**config.mk**
```make
export PLATFORM = ihp-sg13g2
export DESIGN_NAME = nn_zoom_in_flat
export DESIGN_NICKNAME = d
export VERILOG_FILES = /design/src/rtl/nn_zoom_in_if.sv /design/src/rtl/nn_zoom_in.sv /design/src/flat_wrapper.sv
export SDC_FILE = /design/constraint.sdc
export NUM_CORES = 1
export LEC_CHECK = 0
export BUFFER_PORTS_ARGS = -buffer_cell sg13g2_buf_2
export CAP_MARGIN = 10
export CORE_UTILIZATION = 60
export CTS_BUF_LIST = sg13g2_buf_16
export CTS_CLUSTER_DIAMETER = 200
export DETAILED_ROUTE_END_ITERATION = 16
export PLACE_DENSITY = 0.8
export SLEW_MARGIN = 0
export SYNTH_ARGS = -nofsm -noshare
export SYNTH_HDL_FRONTEND = slang
export SYNTH_SLANG_ARGS = --single-unit
```
**constraint.sdc**
```tcl
create_clock -name clock -period 1.6 [get_ports clock]
set_input_delay 0.08 -clock clock [delete_from_list [all_inputs] [get_ports clock]]
set_output_delay 0.08 -clock clock [all_outputs]
set_load 0.01 [all_outputs]
```
**src/rtl/nn_zoom_in_if.sv**
```systemverilog
// ---------------------------------------------------------------------------
// nn_zoom_in_if
// Pixel stream bundle between the nearest-neighbour upscaler and whatever
// consumes its enlarged frame. A pixel moves on a rising clock edge where
// pix_valid and pix_ready are both high.
//
// Signals
//   pix_valid  master -> slave  pix_out and the frame flags are meaningful
//   pix_ready  slave  -> master consumer can take the current pixel
//   pix_out    master -> slave  pixel value, data_w bits
//   pix_sof    master -> slave  first pixel of the frame
//   pix_eol    master -> slave  last pixel of an output row
//   pix_eof    master -> slave  last pixel of the frame
//
// Modports
//   master  the upscaler side (drives data, samples ready)
//   slave   the consumer side (samples data, drives ready)
// ---------------------------------------------------------------------------
interface nn_zoom_in_if #(
  parameter int data_w = 8
);

  logic              pix_valid;
  logic              pix_ready;
  logic [data_w-1:0] pix_out;
  logic              pix_sof;
  logic              pix_eol;
  logic              pix_eof;

  modport master (
    output pix_valid,
    output pix_out,
    output pix_sof,
    output pix_eol,
    output pix_eof,
    input  pix_ready
  );

  modport slave (
    input  pix_valid,
    input  pix_out,
    input  pix_sof,
    input  pix_eol,
    input  pix_eof,
    output pix_ready
  );

endinterface

```
**src/rtl/nn_zoom_in.sv**
```systemverilog
// ---------------------------------------------------------------------------
// nn_zoom_in
// Nearest-neighbour upscaler. Holds one altura x largura source frame in a
// register buffer and, on start, streams the (altura*zoom_in) x
// (largura*zoom_in) enlarged frame in raster order. Every source pixel is
// repeated zoom_in times along a row and every source row is repeated
// zoom_in times down the frame.
//
// Parameters
//   largura  source width in pixels
//   altura   source height in pixels
//   zoom_in  integer replication factor, 1 or more
//   data_w   pixel width in bits
//
// Ports
//   clock    rising-edge clock for all state
//   reset    asynchronous, active-low reset (buffer contents are kept)
//   wr_en    source buffer write strobe, honoured only while idle
//   wr_addr  source index row*largura+col; indices past the frame are dropped
//   wr_data  source pixel value
//   start    launch one enlarged frame, sampled only while idle
//   busy     high from the accepted start until the last pixel is taken
//   done     one-cycle pulse following the edge that takes the last pixel
//   pix      pixel stream, master side (valid/ready, data, sof/eol/eof)
// ---------------------------------------------------------------------------
module nn_zoom_in #(
  parameter  int largura = 4,
  parameter  int altura  = 4,
  parameter  int zoom_in = 2,
  parameter  int data_w  = 8,
  localparam int AW      = (largura * altura > 1) ? $clog2(largura * altura) : 1
) (
  input  logic              clock,
  input  logic              reset,
  input  logic              wr_en,
  input  logic [AW-1:0]     wr_addr,
  input  logic [data_w-1:0] wr_data,
  input  logic              start,
  output logic              busy,
  output logic              done,
  nn_zoom_in_if.master      pix
);

  localparam int N_SRC = largura * altura;
  localparam int CW_C  = (largura > 1) ? $clog2(largura) : 1;
  localparam int CW_R  = (altura  > 1) ? $clog2(altura)  : 1;
  localparam int CW_Z  = (zoom_in > 1) ? $clog2(zoom_in) : 1;

  localparam logic [CW_C-1:0] C_LAST = CW_C'(largura - 1);
  localparam logic [CW_R-1:0] R_LAST = CW_R'(altura - 1);
  localparam logic [CW_Z-1:0] Z_LAST = CW_Z'(zoom_in - 1);
  localparam logic [AW-1:0]   LARG_V = AW'(largura);

  typedef enum logic {
    IDLE,
    RUN
  } state_t;

  state_t state;

  logic [data_w-1:0] pix_buf [N_SRC];

  logic [CW_C-1:0]   src_col;
  logic [CW_Z-1:0]   rep_col;
  logic [CW_R-1:0]   src_row;
  logic [CW_Z-1:0]   rep_row;
  logic              more;

  logic              valid_reg;
  logic [data_w-1:0] out_reg;
  logic              sof_reg;
  logic              eol_reg;
  logic              eof_reg;

  logic [AW-1:0]     rd_addr;
  logic              col_last;
  logic              row_last;
  logic              at_first;
  logic              addr_ok;
  logic              advance;

  assign pix.pix_valid = valid_reg;
  assign pix.pix_out   = out_reg;
  assign pix.pix_sof   = sof_reg;
  assign pix.pix_eol   = eol_reg;
  assign pix.pix_eof   = eof_reg;

  // When the source frame fills the whole address space every wr_addr is
  // legal; otherwise indices at or beyond the frame size are discarded.
  generate
    if (N_SRC == (1 << AW)) begin : g_full_range
      assign addr_ok = 1'b1;
    end else begin : g_part_range
      assign addr_ok = (wr_addr < AW'(N_SRC));
    end
  endgenerate

  // Source index of the pixel the counters currently point at. The column
  // and row replication counters stand in for the divide by zoom_in, so only
  // a constant multiply by the row pitch remains.
  always_comb begin
    rd_addr  = AW'(src_row) * LARG_V + AW'(src_col);
    col_last = (rep_col == Z_LAST) && (src_col == C_LAST);
    row_last = (rep_row == Z_LAST) && (src_row == R_LAST);
    at_first = (rep_col == '0) && (src_col == '0) &&
               (rep_row == '0) && (src_row == '0);
    advance  = (state == RUN) && (!valid_reg || pix.pix_ready);
  end

  // Source frame storage. It has no reset on purpose so a frame loaded once
  // survives a reset and can be streamed again. Writes are only accepted
  // while idle so a running frame never sees its source change underneath.
  always_ff @(posedge clock) begin
    if ((state == IDLE) && wr_en && addr_ok) begin
      pix_buf[wr_addr] <= wr_data;
    end
  end

  // Control FSM, raster counters and the output register. The output stage
  // loads a new pixel whenever it is empty or its current pixel is being
  // taken; 'more' records whether the eof pixel has been loaded yet, so the
  // handshake that takes the eof pixel is the one that closes the frame.
  always_ff @(posedge clock or negedge reset) begin
    if (!reset) begin
      state     <= IDLE;
      busy      <= 1'b0;
      done      <= 1'b0;
      src_col   <= '0;
      rep_col   <= '0;
      src_row   <= '0;
      rep_row   <= '0;
      more      <= 1'b0;
      valid_reg <= 1'b0;
      out_reg   <= '0;
      sof_reg   <= 1'b0;
      eol_reg   <= 1'b0;
      eof_reg   <= 1'b0;
    end else begin
      done <= 1'b0;
      case (state)
        IDLE: begin
          if (start) begin
            state   <= RUN;
            busy    <= 1'b1;
            more    <= 1'b1;
            src_col <= '0;
            rep_col <= '0;
            src_row <= '0;
            rep_row <= '0;
          end
        end

        RUN: begin
          if (advance) begin
            if (more) begin
              valid_reg <= 1'b1;
              out_reg   <= pix_buf[rd_addr];
              sof_reg   <= at_first;
              eol_reg   <= col_last;
              eof_reg   <= col_last && row_last;
              if (col_last && row_last) begin
                more <= 1'b0;
              end

              // Innermost to outermost: horizontal repeat, source column,
              // vertical repeat, source row.
              if (rep_col == Z_LAST) begin
                rep_col <= '0;
                if (src_col == C_LAST) begin
                  src_col <= '0;
                  if (rep_row == Z_LAST) begin
                    rep_row <= '0;
                    if (src_row == R_LAST) begin
                      src_row <= '0;
                    end else begin
                      src_row <= src_row + 1'b1;
                    end
                  end else begin
                    rep_row <= rep_row + 1'b1;
                  end
                end else begin
                  src_col <= src_col + 1'b1;
                end
              end else begin
                rep_col <= rep_col + 1'b1;
              end
            end else begin
              // The eof pixel is being taken and nothing is left to send.
              valid_reg <= 1'b0;
              sof_reg   <= 1'b0;
              eol_reg   <= 1'b0;
              eof_reg   <= 1'b0;
              done      <= 1'b1;
              busy      <= 1'b0;
              state     <= IDLE;
            end
          end
        end

        default: begin
          state <= IDLE;
        end
      endcase
    end
  end

endmodule
```
**src/flat_wrapper.sv**
```systemverilog
// flat-port wrapper written by rule: the top's interface ports become plain ports
module nn_zoom_in_flat 
#(
  parameter  int largura = 4,
  parameter  int altura  = 4,
  parameter  int zoom_in = 2,
  parameter  int data_w  = 8,
  localparam int AW      = (largura * altura > 1) ? $clog2(largura * altura) : 1
)
  (clock, reset, wr_en, wr_addr, wr_data, start, busy, done, pix_pix_valid, pix_pix_out, pix_pix_sof, pix_pix_eol, pix_pix_eof, pix_pix_ready);
  nn_zoom_in_if #(.data_w(data_w)) pix_i ();
  input  logic clock;
  input  logic reset;
  input  logic wr_en;
  input  logic [AW-1:0] wr_addr;
  input  logic [data_w-1:0] wr_data;
  input  logic start;
  output logic busy;
  output logic done;
  output wire logic [$bits(pix_i.pix_valid)-1:0] pix_pix_valid;
  output wire logic [$bits(pix_i.pix_out)-1:0] pix_pix_out;
  output wire logic [$bits(pix_i.pix_sof)-1:0] pix_pix_sof;
  output wire logic [$bits(pix_i.pix_eol)-1:0] pix_pix_eol;
  output wire logic [$bits(pix_i.pix_eof)-1:0] pix_pix_eof;
  input wire logic [$bits(pix_i.pix_ready)-1:0] pix_pix_ready;
  assign pix_pix_valid = pix_i.pix_valid;
  assign pix_pix_out = pix_i.pix_out;
  assign pix_pix_sof = pix_i.pix_sof;
  assign pix_pix_eol = pix_i.pix_eol;
  assign pix_pix_eof = pix_i.pix_eof;
  assign pix_i.pix_ready = pix_pix_ready;
  nn_zoom_in #(.largura(largura), .altura(altura), .zoom_in(zoom_in), .data_w(data_w)) u_core (.clock(clock), .reset(reset), .wr_en(wr_en), .wr_addr(wr_addr), .wr_data(wr_data), .start(start), .busy(busy), .done(done), .pix(pix_i));
endmodule
```
* After elaboration in Yosys (flattened, before gate mapping)
Memory sizes are Yosys's and may differ from the RTL's. A register that Yosys moved wholly into a read port is not among the register bits.
Index checks and enable logic that the tools add are counted.
** Word-level totals
- Bits in registers :: 14
- Memory bits (writable) :: 128
- Output and inout bits :: 14
- Logic and storage cells :: 95
- Memories kept :: 1
** Memories
- u_core.pix_buf :: words 16, bits a word 8, read ports 1, clocked after Yosys merged registers in 1, write ports 1, RTL line nn_zoom_in.sv:61 : logic [data_w-1:0] pix_buf [N_SRC];
** Cells by class
- $add $sub $neg :: 5
- Eq/ne operators :: 9
- Muxes and demuxes :: 44
- Bitwise gates (word level) :: 3
- Reductions and logical operators :: 21
** Operators with widths (count)
- $mux W1 :: 26
- $mux W2 :: 11
- $ne A2 B2 Y1 const B :: 7
- $pmux W1 S2 :: 5
- $reduce_and A3 Y1 :: 3
- $logic_and A1 B1 Y1 :: 8
- $pmux W2 S2 :: 2
- $reduce_and A6 Y1 :: 1
- $reduce_and A5 Y1 :: 1
- $add A2 B1 Y2 const B :: 2
- $add A4 B2 Y4 :: 1
- $eq A2 B2 Y1 const B :: 2
- $logic_not A2 Y1 :: 2
- $reduce_and A2 Y1 :: 2
- $reduce_and A4 Y1 :: 1
- $not A1 Y1 :: 3
- $add A1 B1 Y1 const B :: 2
- $logic_not A1 Y1 :: 2
- $logic_or A1 B1 Y1 :: 1

* Longest topological paths before layout
Gate-level depths: netlist (run 1).
- Word-level depth :: 8
- Depth in mapped cells :: 7

* Least setup slack after synthesis (run 1)
Ideal clock, no wire load.
- Path type :: reg-to-reg
- From :: register u_core.src_col[1]
- To :: register u_core.out_reg[0], in the netlist u_core.pix.pix_out[0], read port of u_core.pix_buf
- Setup time :: 0.127 ns
- Arrival time :: 0.966 ns
- Data required time :: 1.473 ns
- Setup slack :: 0.506 ns
- Stages on the path, launching flop included :: 7
- Buffers on the path :: 3
- Clock period less this slack :: 1.094 ns
- Cell sequence :: dfrbpq_1 buf_16 buf_16 buf_2 mux4_1 a22oi_1 a22oi_1
** On the way
- Word-level cells in the longest chain between the ends :: 1
** RTL lines
- start: declaration :: RTL line nn_zoom_in.sv:63 : logic [CW_C-1:0] src_col;
- start signal: assignment :: RTL line nn_zoom_in.sv:182 : src_col <= src_col + 1'b1;
- $add A4 B2 Y4 :: RTL line nn_zoom_in.sv:102 : rd_addr = AW'(src_row) * LARG_V + AW'(src_col);
- end: declaration :: RTL line nn_zoom_in.sv:70 : logic [data_w-1:0] out_reg;
No other way between the ends.
A chain may end at the register's enable or synchronous reset.

* Final worst setup path (run 1)
- From :: register u_core.state
- To :: memory u_core.pix_buf[4][7]
** On the way
- Word-level cells in the longest chain between the ends :: 4
** RTL lines
- start: declaration :: RTL line nn_zoom_in.sv:59 : state_t state;
- start signal: assignment :: RTL line nn_zoom_in.sv:125 : state <= IDLE;
- start signal: assignment :: RTL line nn_zoom_in.sv:143 : state <= RUN;
- start signal: assignment :: RTL line nn_zoom_in.sv:195 : state <= IDLE;
- $not A1 Y1 :: RTL line nn_zoom_in.sv:114 : if ((state == IDLE) && wr_en && addr_ok) begin
- $logic_and A1 B1 Y1 :: RTL line nn_zoom_in.sv:114
- $mux W1 :: RTL line nn_zoom_in.sv:114
- $mux W1 (implied by the code) :: RTL line nn_zoom_in.sv:115 : pix_buf[wr_addr] <= wr_data;
- end: declaration :: RTL line nn_zoom_in.sv:61
No other way between the ends.

==> results of run 1 <==
-- kinds of logic (layout without fill, tap and decap cells) --
kind of cell	count (synthesis)	after routing	synth area share, %
mux	172	172	28.02
flops	150	150	57.84
simple gates	85	85	6.283
buf+inv	64	156	4.627
compound gates	37	37	2.950
xor+xnor	2	2	0.2285
other cells	1	128	0.05712
-- layout make-up --
cell class | count | area, um^2 | share of cell area [%]
tie cells | 128 | 929.0 | 5.763
repair buffers | 84 | 731.2 | 4.536
multi-input cells | 296 | 4763 | 29.55
flip-flops and latches | 150 | 7348 | 45.59
clock buffers | 49 | 2223 | 13.79
clock inverters | 10 | 54.43 | 0.3377
inverters | 13 | 70.76 | 0.4390
-- per-layer routing --
layer / part of all wire (%) / GRT usage (%) / wire length, um / vias up
Metal2: 52 / 25.92 / 12680 / 2182
Metal4: 4.4 / 0.3018 / 1053 / 0
Metal5: 0 / 0 / 0 / -
Metal1: - / - / - / 2278
Metal3: 43 / 15.28 / 10470 / 153
-- cells in the final DEF (no fill, tap or decap), types with 15 or more instances in the layout --
cell type	n
buf_1	36
nor2_1	16
inv_1	23
mux2_1	150
a22oi_1	20
tiehi	128
mux4_1	22
nor2b_1	15
buf_2	44
buf_16	49
dfrbpq_1	150
-- power breakdown --
group | internal, uW | switching [uW]
Combinational | 1540 | 1080
Sequential | 6480 | 464
Clock | 4450 | 1570
Total | 12500 | 3120
-- final timing paths --
| kind | startpoint | to | slack (ns) | cells past startpoint |
|---|---|---|---|---|
| worst max register to register | u_core.state | u_core.pix_buf[4][7] | 0.18 | 3 |
| min in group clock | start | u_core.src_row[0] | 0.04 | 4 |
| worst min register to register | u_core.pix.pix_sof | u_core.pix.pix_sof | 0.30 | 2 |
| max in group asynchronous | reset | u_core.pix.pix_out[5] | 1.11 | 3 |
| worst max-delay path | u_core.state | u_core.pix_buf[4][7] | 0.18 | 3 |
| worst min-delay path | reset | u_core.pix.pix_sof | 0.04 | 1 |
-- stage by stage --
step                instances  cell area, um^2
finish                    730            16120
global route              730            16120
CTS                       730            16120
detailed placement        669            13810
global placement          669            13810
floorplan                 638            13630
-- sequential cells by signal, indices dropped and copies added, names as in the netlist, 2 cells and up --
register / count
u_core.pix_buf: 128
u_core.pix.pix_out: 8
u_core.src_row: 2
u_core.src_col: 2
==> flow_metrics.env, run 1 <==
export IMPL_synth_avg_cell_area_um2=24.87
export IMPL_port_buffers=30
export IMPL_grt_overflow=0
export IMPL_postRouteWirelength_um=24200
export IMPL_hold_slack_ns=0.03669
export IMPL_ant_nets=0
export IMPL_htree_levels=5
export IMPL_yosysTopAreaCellShare_pct=57.84
export IMPL_cts_root_buf="buf_16"
export IMPL_fin_crit_ns=1.417
export IMPL_cts_tree="done"
export IMPL_synthCells=511
export IMPL_cts_sinks=150
export IMPL_dpl_hpwl_um=16290
export IMPL_core_area_mm2=0.02082
export IMPL_vias=4613
export IMPL_area_delta_synth_final_pct=26.86
export IMPL_slowest_delay_ns=0.45
export IMPL_hold_path_class="in -> async"
export IMPL_cts_setup_buffers=0
export IMPL_tapCellCount=0
export IMPL_layout_drive_gt1_share_pct=13.42
export IMPL_drv_fanout=1
export IMPL_grt_start_max_net_pins=17
export IMPL_num_antenna_cells=0
export IMPL_skew_ns=0.006223
export IMPL_nets=739
export IMPL_grt_pass1_vias=4964
export IMPL_final_max_slew_viol_count=0
export IMPL_final_setup_tns_ns=0
export IMPL_syn_cell_area_mm2=0.01271
export IMPL_firstDrtPassIters=5
export IMPL_fin_crit_sh_pct=88.54
export IMPL_violations="max-fanout violations"
export IMPL_cts_buffer_depth=3
export IMPL_fmax_ghz=0.7059
export IMPL_p_per_area_mw_per_mm2=966.7
export IMPL_setup_ws_ns=0.1833
export IMPL_critPathTopFamily="simple AND/OR/NAND/NOR gates"
export IMPL_yosys_top_cells_count="dfrbpq_1 (150), mux2_1 (150), buf_2 (23), buf_1 (22), mux4_1 (22)"
export IMPL_finalSetupViolCount=0
export IMPL_ys_warnings_count=1
export IMPL_run_status="finished with violations"
export IMPL_routabilityCongestion=0.4800
export IMPL_ys_types=30
export IMPL_peakVddDrop_mv=11.21
export IMPL_leakage_uw=0.4465
export IMPL_initial_core_util_pct=61.02
export IMPL_power_uw=15580
export IMPL_synthTopCellsByArea="dfrbpq_1 (58%), mux2_1 (21%), mux4_1 (6.6%)"
export IMPL_synth_top_area_cell="dfrbpq_1"
export IMPL_path_buf_inv=0
export IMPL_ys_ff_latch=150
export IMPL_start_kind="flop"
export IMPL_grt_pass1_wl_um=36850
export IMPL_ys_flop_type="dfrbpq_1"
export IMPL_relSlewSlack_pct=80.98
export IMPL_die_w_um=180.5
export IMPL_grt_antenna_before_repair=0
export IMPL_critPathRequiredTime_ns=1.76
export IMPL_track_usage_pct=10.06
export IMPL_die_area_mm2=0.03259
export IMPL_post_route_util_pct=77.41
export IMPL_path_max_fanout=8
export IMPL_die_h_um=180.5
export IMPL_drc_errors=0
export IMPL_synth_yosys_seq_area_share_pct=57.84
export IMPL_cts_made_buffers=49
export IMPL_post_cts_resized=0
export IMPL_critical_path_slowest_cell="nor4_1"
export IMPL_rows=38
export IMPL_post_cts_hold_buffer_count=2
export IMPL_critPathKind="reg -> reg"
export IMPL_maxCapViolations=0
export IMPL_num_fill_cells=701
export IMPL_critical_path_arrival_ns=1.58
export IMPL_tightestPinTransition_ns=0.4770
export IMPL_post_place_ws_ns=0.2321
export IMPL_crit_chain="nor4_1 > and2_1 > mux2_1"
export IMPL_rsz0062_at_grt="false"
export IMPL_drt_wirelength_per_cell_um=33.15
export IMPL_first_iter_violations=216
export IMPL_ios=31
export IMPL_cts_clk_slew_worst_paths_ns=0.02
export IMPL_hold_viol_final=0
export IMPL_via_per_inst=6.319
export IMPL_cp_end_kind="flop"
export IMPL_clk_latency_ns=0.28
Power figures use the tool's default switching activity.
==> run 2, diff against run 1 <==
--- a/config.mk
+++ b/config.mk
@@ -5,7 +5,7 @@
 export SDC_FILE = /design/constraint.sdc
 export NUM_CORES = 1
 export LEC_CHECK = 0
-export BUFFER_PORTS_ARGS = -buffer_cell sg13g2_buf_2
+export BUFFER_PORTS_ARGS = -buffer_cell sg13g2_buf_4
 export CAP_MARGIN = 10
 export CORE_UTILIZATION = 60
 export CTS_BUF_LIST = sg13g2_buf_16
==> run 2 against run 1 <==
Against the previous run: flip-flop and latch count stayed put; count of clock-buffer cells in the layout stayed put; largest power group unchanged; non-clock buffer count rose by 3; first-iteration DRC count up 16%; the flow still finishes with violations (max-fanout violations); clock power is essentially flat; sequential power fell by 0.6%; final area increased by 1.4%; final cell count up 0.41%.
==> flow_metrics.env, run 2 (synthesized netlist as in run 1, its figures left out) <==
export IMPL_run_status="finished with violations"
export IMPL_violations="max-fanout violations"
export IMPL_cp_end_kind="flop"
export IMPL_track_usage_pct=9.686
export IMPL_highest_layer="Metal4"
export IMPL_grt_antenna_before_repair=0
export IMPL_cts_sinks=150
export IMPL_final_setup_tns_ns=0
export IMPL_critical_path_slowest_cell="buf_1"
export IMPL_cts_made_buffers=49
export IMPL_grt_start_max_net_pins=17
export IMPL_core_area_mm2=0.02082
export IMPL_ant_nets=0
export IMPL_rsz0062_at_grt="false"
export IMPL_cts_tree="done"
export IMPL_hold_slack_ns=0.01355
export IMPL_final_max_slew_viol_count=0
export IMPL_dr_wl_metal4_um=1023
export IMPL_dpl_hpwl_um=16030
export IMPL_firstDrtPassIters=4
export IMPL_via_per_inst=6.183
export IMPL_htree_levels=5
export IMPL_wl_metal3_um=10160
export IMPL_grt_pass1_vias=4877
export IMPL_wl_metal2_um=11640
export IMPL_critPathRequiredTime_ns=1.76
export IMPL_vias=4532
export IMPL_p_per_area_mw_per_mm2=952.4
export IMPL_cts_setup_buffers=0
export IMPL_rows=38
export IMPL_maxCapViolations=0
export IMPL_die_h_um=180.5
export IMPL_fin_crit_sh_pct=87.53
export IMPL_drv_fanout=1
export IMPL_critPathKind="reg -> reg"
export IMPL_layout_drive_gt1_share_pct=13.23
export IMPL_setup_ws_ns=0.1995
export IMPL_fmax_ghz=0.7140
export IMPL_first_iter_violations=251
export IMPL_layout_common_cells="mux2_1 (150), dfrbpq_1 (150), tiehi (128), buf_16 (49), buf_1 (38)"
export IMPL_post_place_ws_ns=0.1940
export IMPL_largest_reg_flops=128
export IMPL_critPathTopFamily="simple AND/OR/NAND/NOR gates"
export IMPL_nets=742
export IMPL_initial_core_util_pct=61.02
export IMPL_peakVddDrop_mv=7.061
export IMPL_drt_wirelength_per_cell_um=31.14
export IMPL_port_buffers=30
export IMPL_dp_cells=669
export IMPL_skew_ns=0.01369
export IMPL_grt_overflow=0
export IMPL_start_kind="flop"
export IMPL_leakage_uw=0.4326
export IMPL_slowest_delay_ns=0.29
export IMPL_cts_clk_slew_worst_paths_ns=0.02
export IMPL_area_delta_synth_final_pct=28.62
export IMPL_cts_buffer_depth=3
export IMPL_drc_errors=0
export IMPL_tapCellCount=0
export IMPL_die_w_um=180.5
export IMPL_tightestPinTransition_ns=0.4091
export IMPL_finalSetupViolCount=0
export IMPL_clk_latency_ns=0.29
export IMPL_path_buf_inv=1
export IMPL_hold_path_class="in -> reg"
export IMPL_cts_root_buf="buf_16"
export IMPL_grt_pass1_wl_um=35750
export IMPL_top_register="u_core.pix_buf"
export IMPL_power_uw=15570
export IMPL_relSlewSlack_pct=83.68
export IMPL_die_area_mm2=0.03259
export IMPL_critical_path_arrival_ns=1.56
export IMPL_path_max_fanout=8
export IMPL_routabilityCongestion=0.4822
export IMPL_hold_viol_final=0
export IMPL_postRouteWirelength_um=22830
export IMPL_crit_chain="nor2_1 > nand3b_1 > nor3_1 > buf_1 > mux2_1"
export IMPL_num_antenna_cells=0
export IMPL_ios=31
export IMPL_fin_cells=733
export IMPL_fin_crit_ns=1.401
==> run 2: area by class of cell <==
type / count / area, um^2
sequential: 150 / 7348
multi-input combinational: 296 / 4766
fill: 708 / 4480
clock buffer: 49 / 2223
timing repair buffer: 87 / 950.7
tie: 128 / 929.0
inverter: 13 / 70.76
clock inverter: 10 / 54.43
==> run 2: through the flow <==
step           instance area (um^2)  util [%]
2_1_floorplan                 13630         -
3_3_place_gp                  13980     67.14
3_5_place_dp                  13980     67.14
4_1_cts                       16310     78.31
5_1_grt                       16340     78.49
6_report                      16340     78.49
==> run 2: what timing repair did <==
item,in CTS,in global routing
resized for setup,0,1
hold buffers,3,2
endpoints found under the setup margin,0,1
hold endpoints to repair,6,4
==> run 2: layer usage <==
| layer | track usage, % | up-vias |
|---|---|---|
| Metal3 | 14.91 | 129 |
| Metal1 | - | 2280 |
| Metal4 | 0.3293 | 0 |
| Metal5 | 0 | - |
| Metal2 | 24.65 | 2123 |
==> run 2: where the power goes <==
group	switching [uW]	total (uW)	internal (uW)
Clock	1570	6020	4450
Combinational	1050	2650	1600
Sequential	421	6900	6480
==> run 2: final timing paths <==
kind,from,end,slack [ns],cells past startpoint
min in group asynchronous,reset,u_core.more,0.37,2
hold / removal,wr_data[3],u_core.pix_buf[14][3],0.01,2
hold reg to reg,u_core.pix.pix_sof,u_core.pix.pix_sof,0.29,2
max in group asynchronous,reset,u_core.pix.pix_out[5],0.91,3
setup / recovery,u_core.state,u_core.pix_buf[2][5],0.20,5
setup reg to reg,u_core.state,u_core.pix_buf[2][5],0.20,5
==> run 2: worst register-to-register path, stage by stage (launching register included) <==
cell	delay (ns)
dfrbpq_1	0.23
nor2_1	0.15
nand3b_1	0.25
nor3_1	0.13
buf_1	0.29
mux2_1	0.23
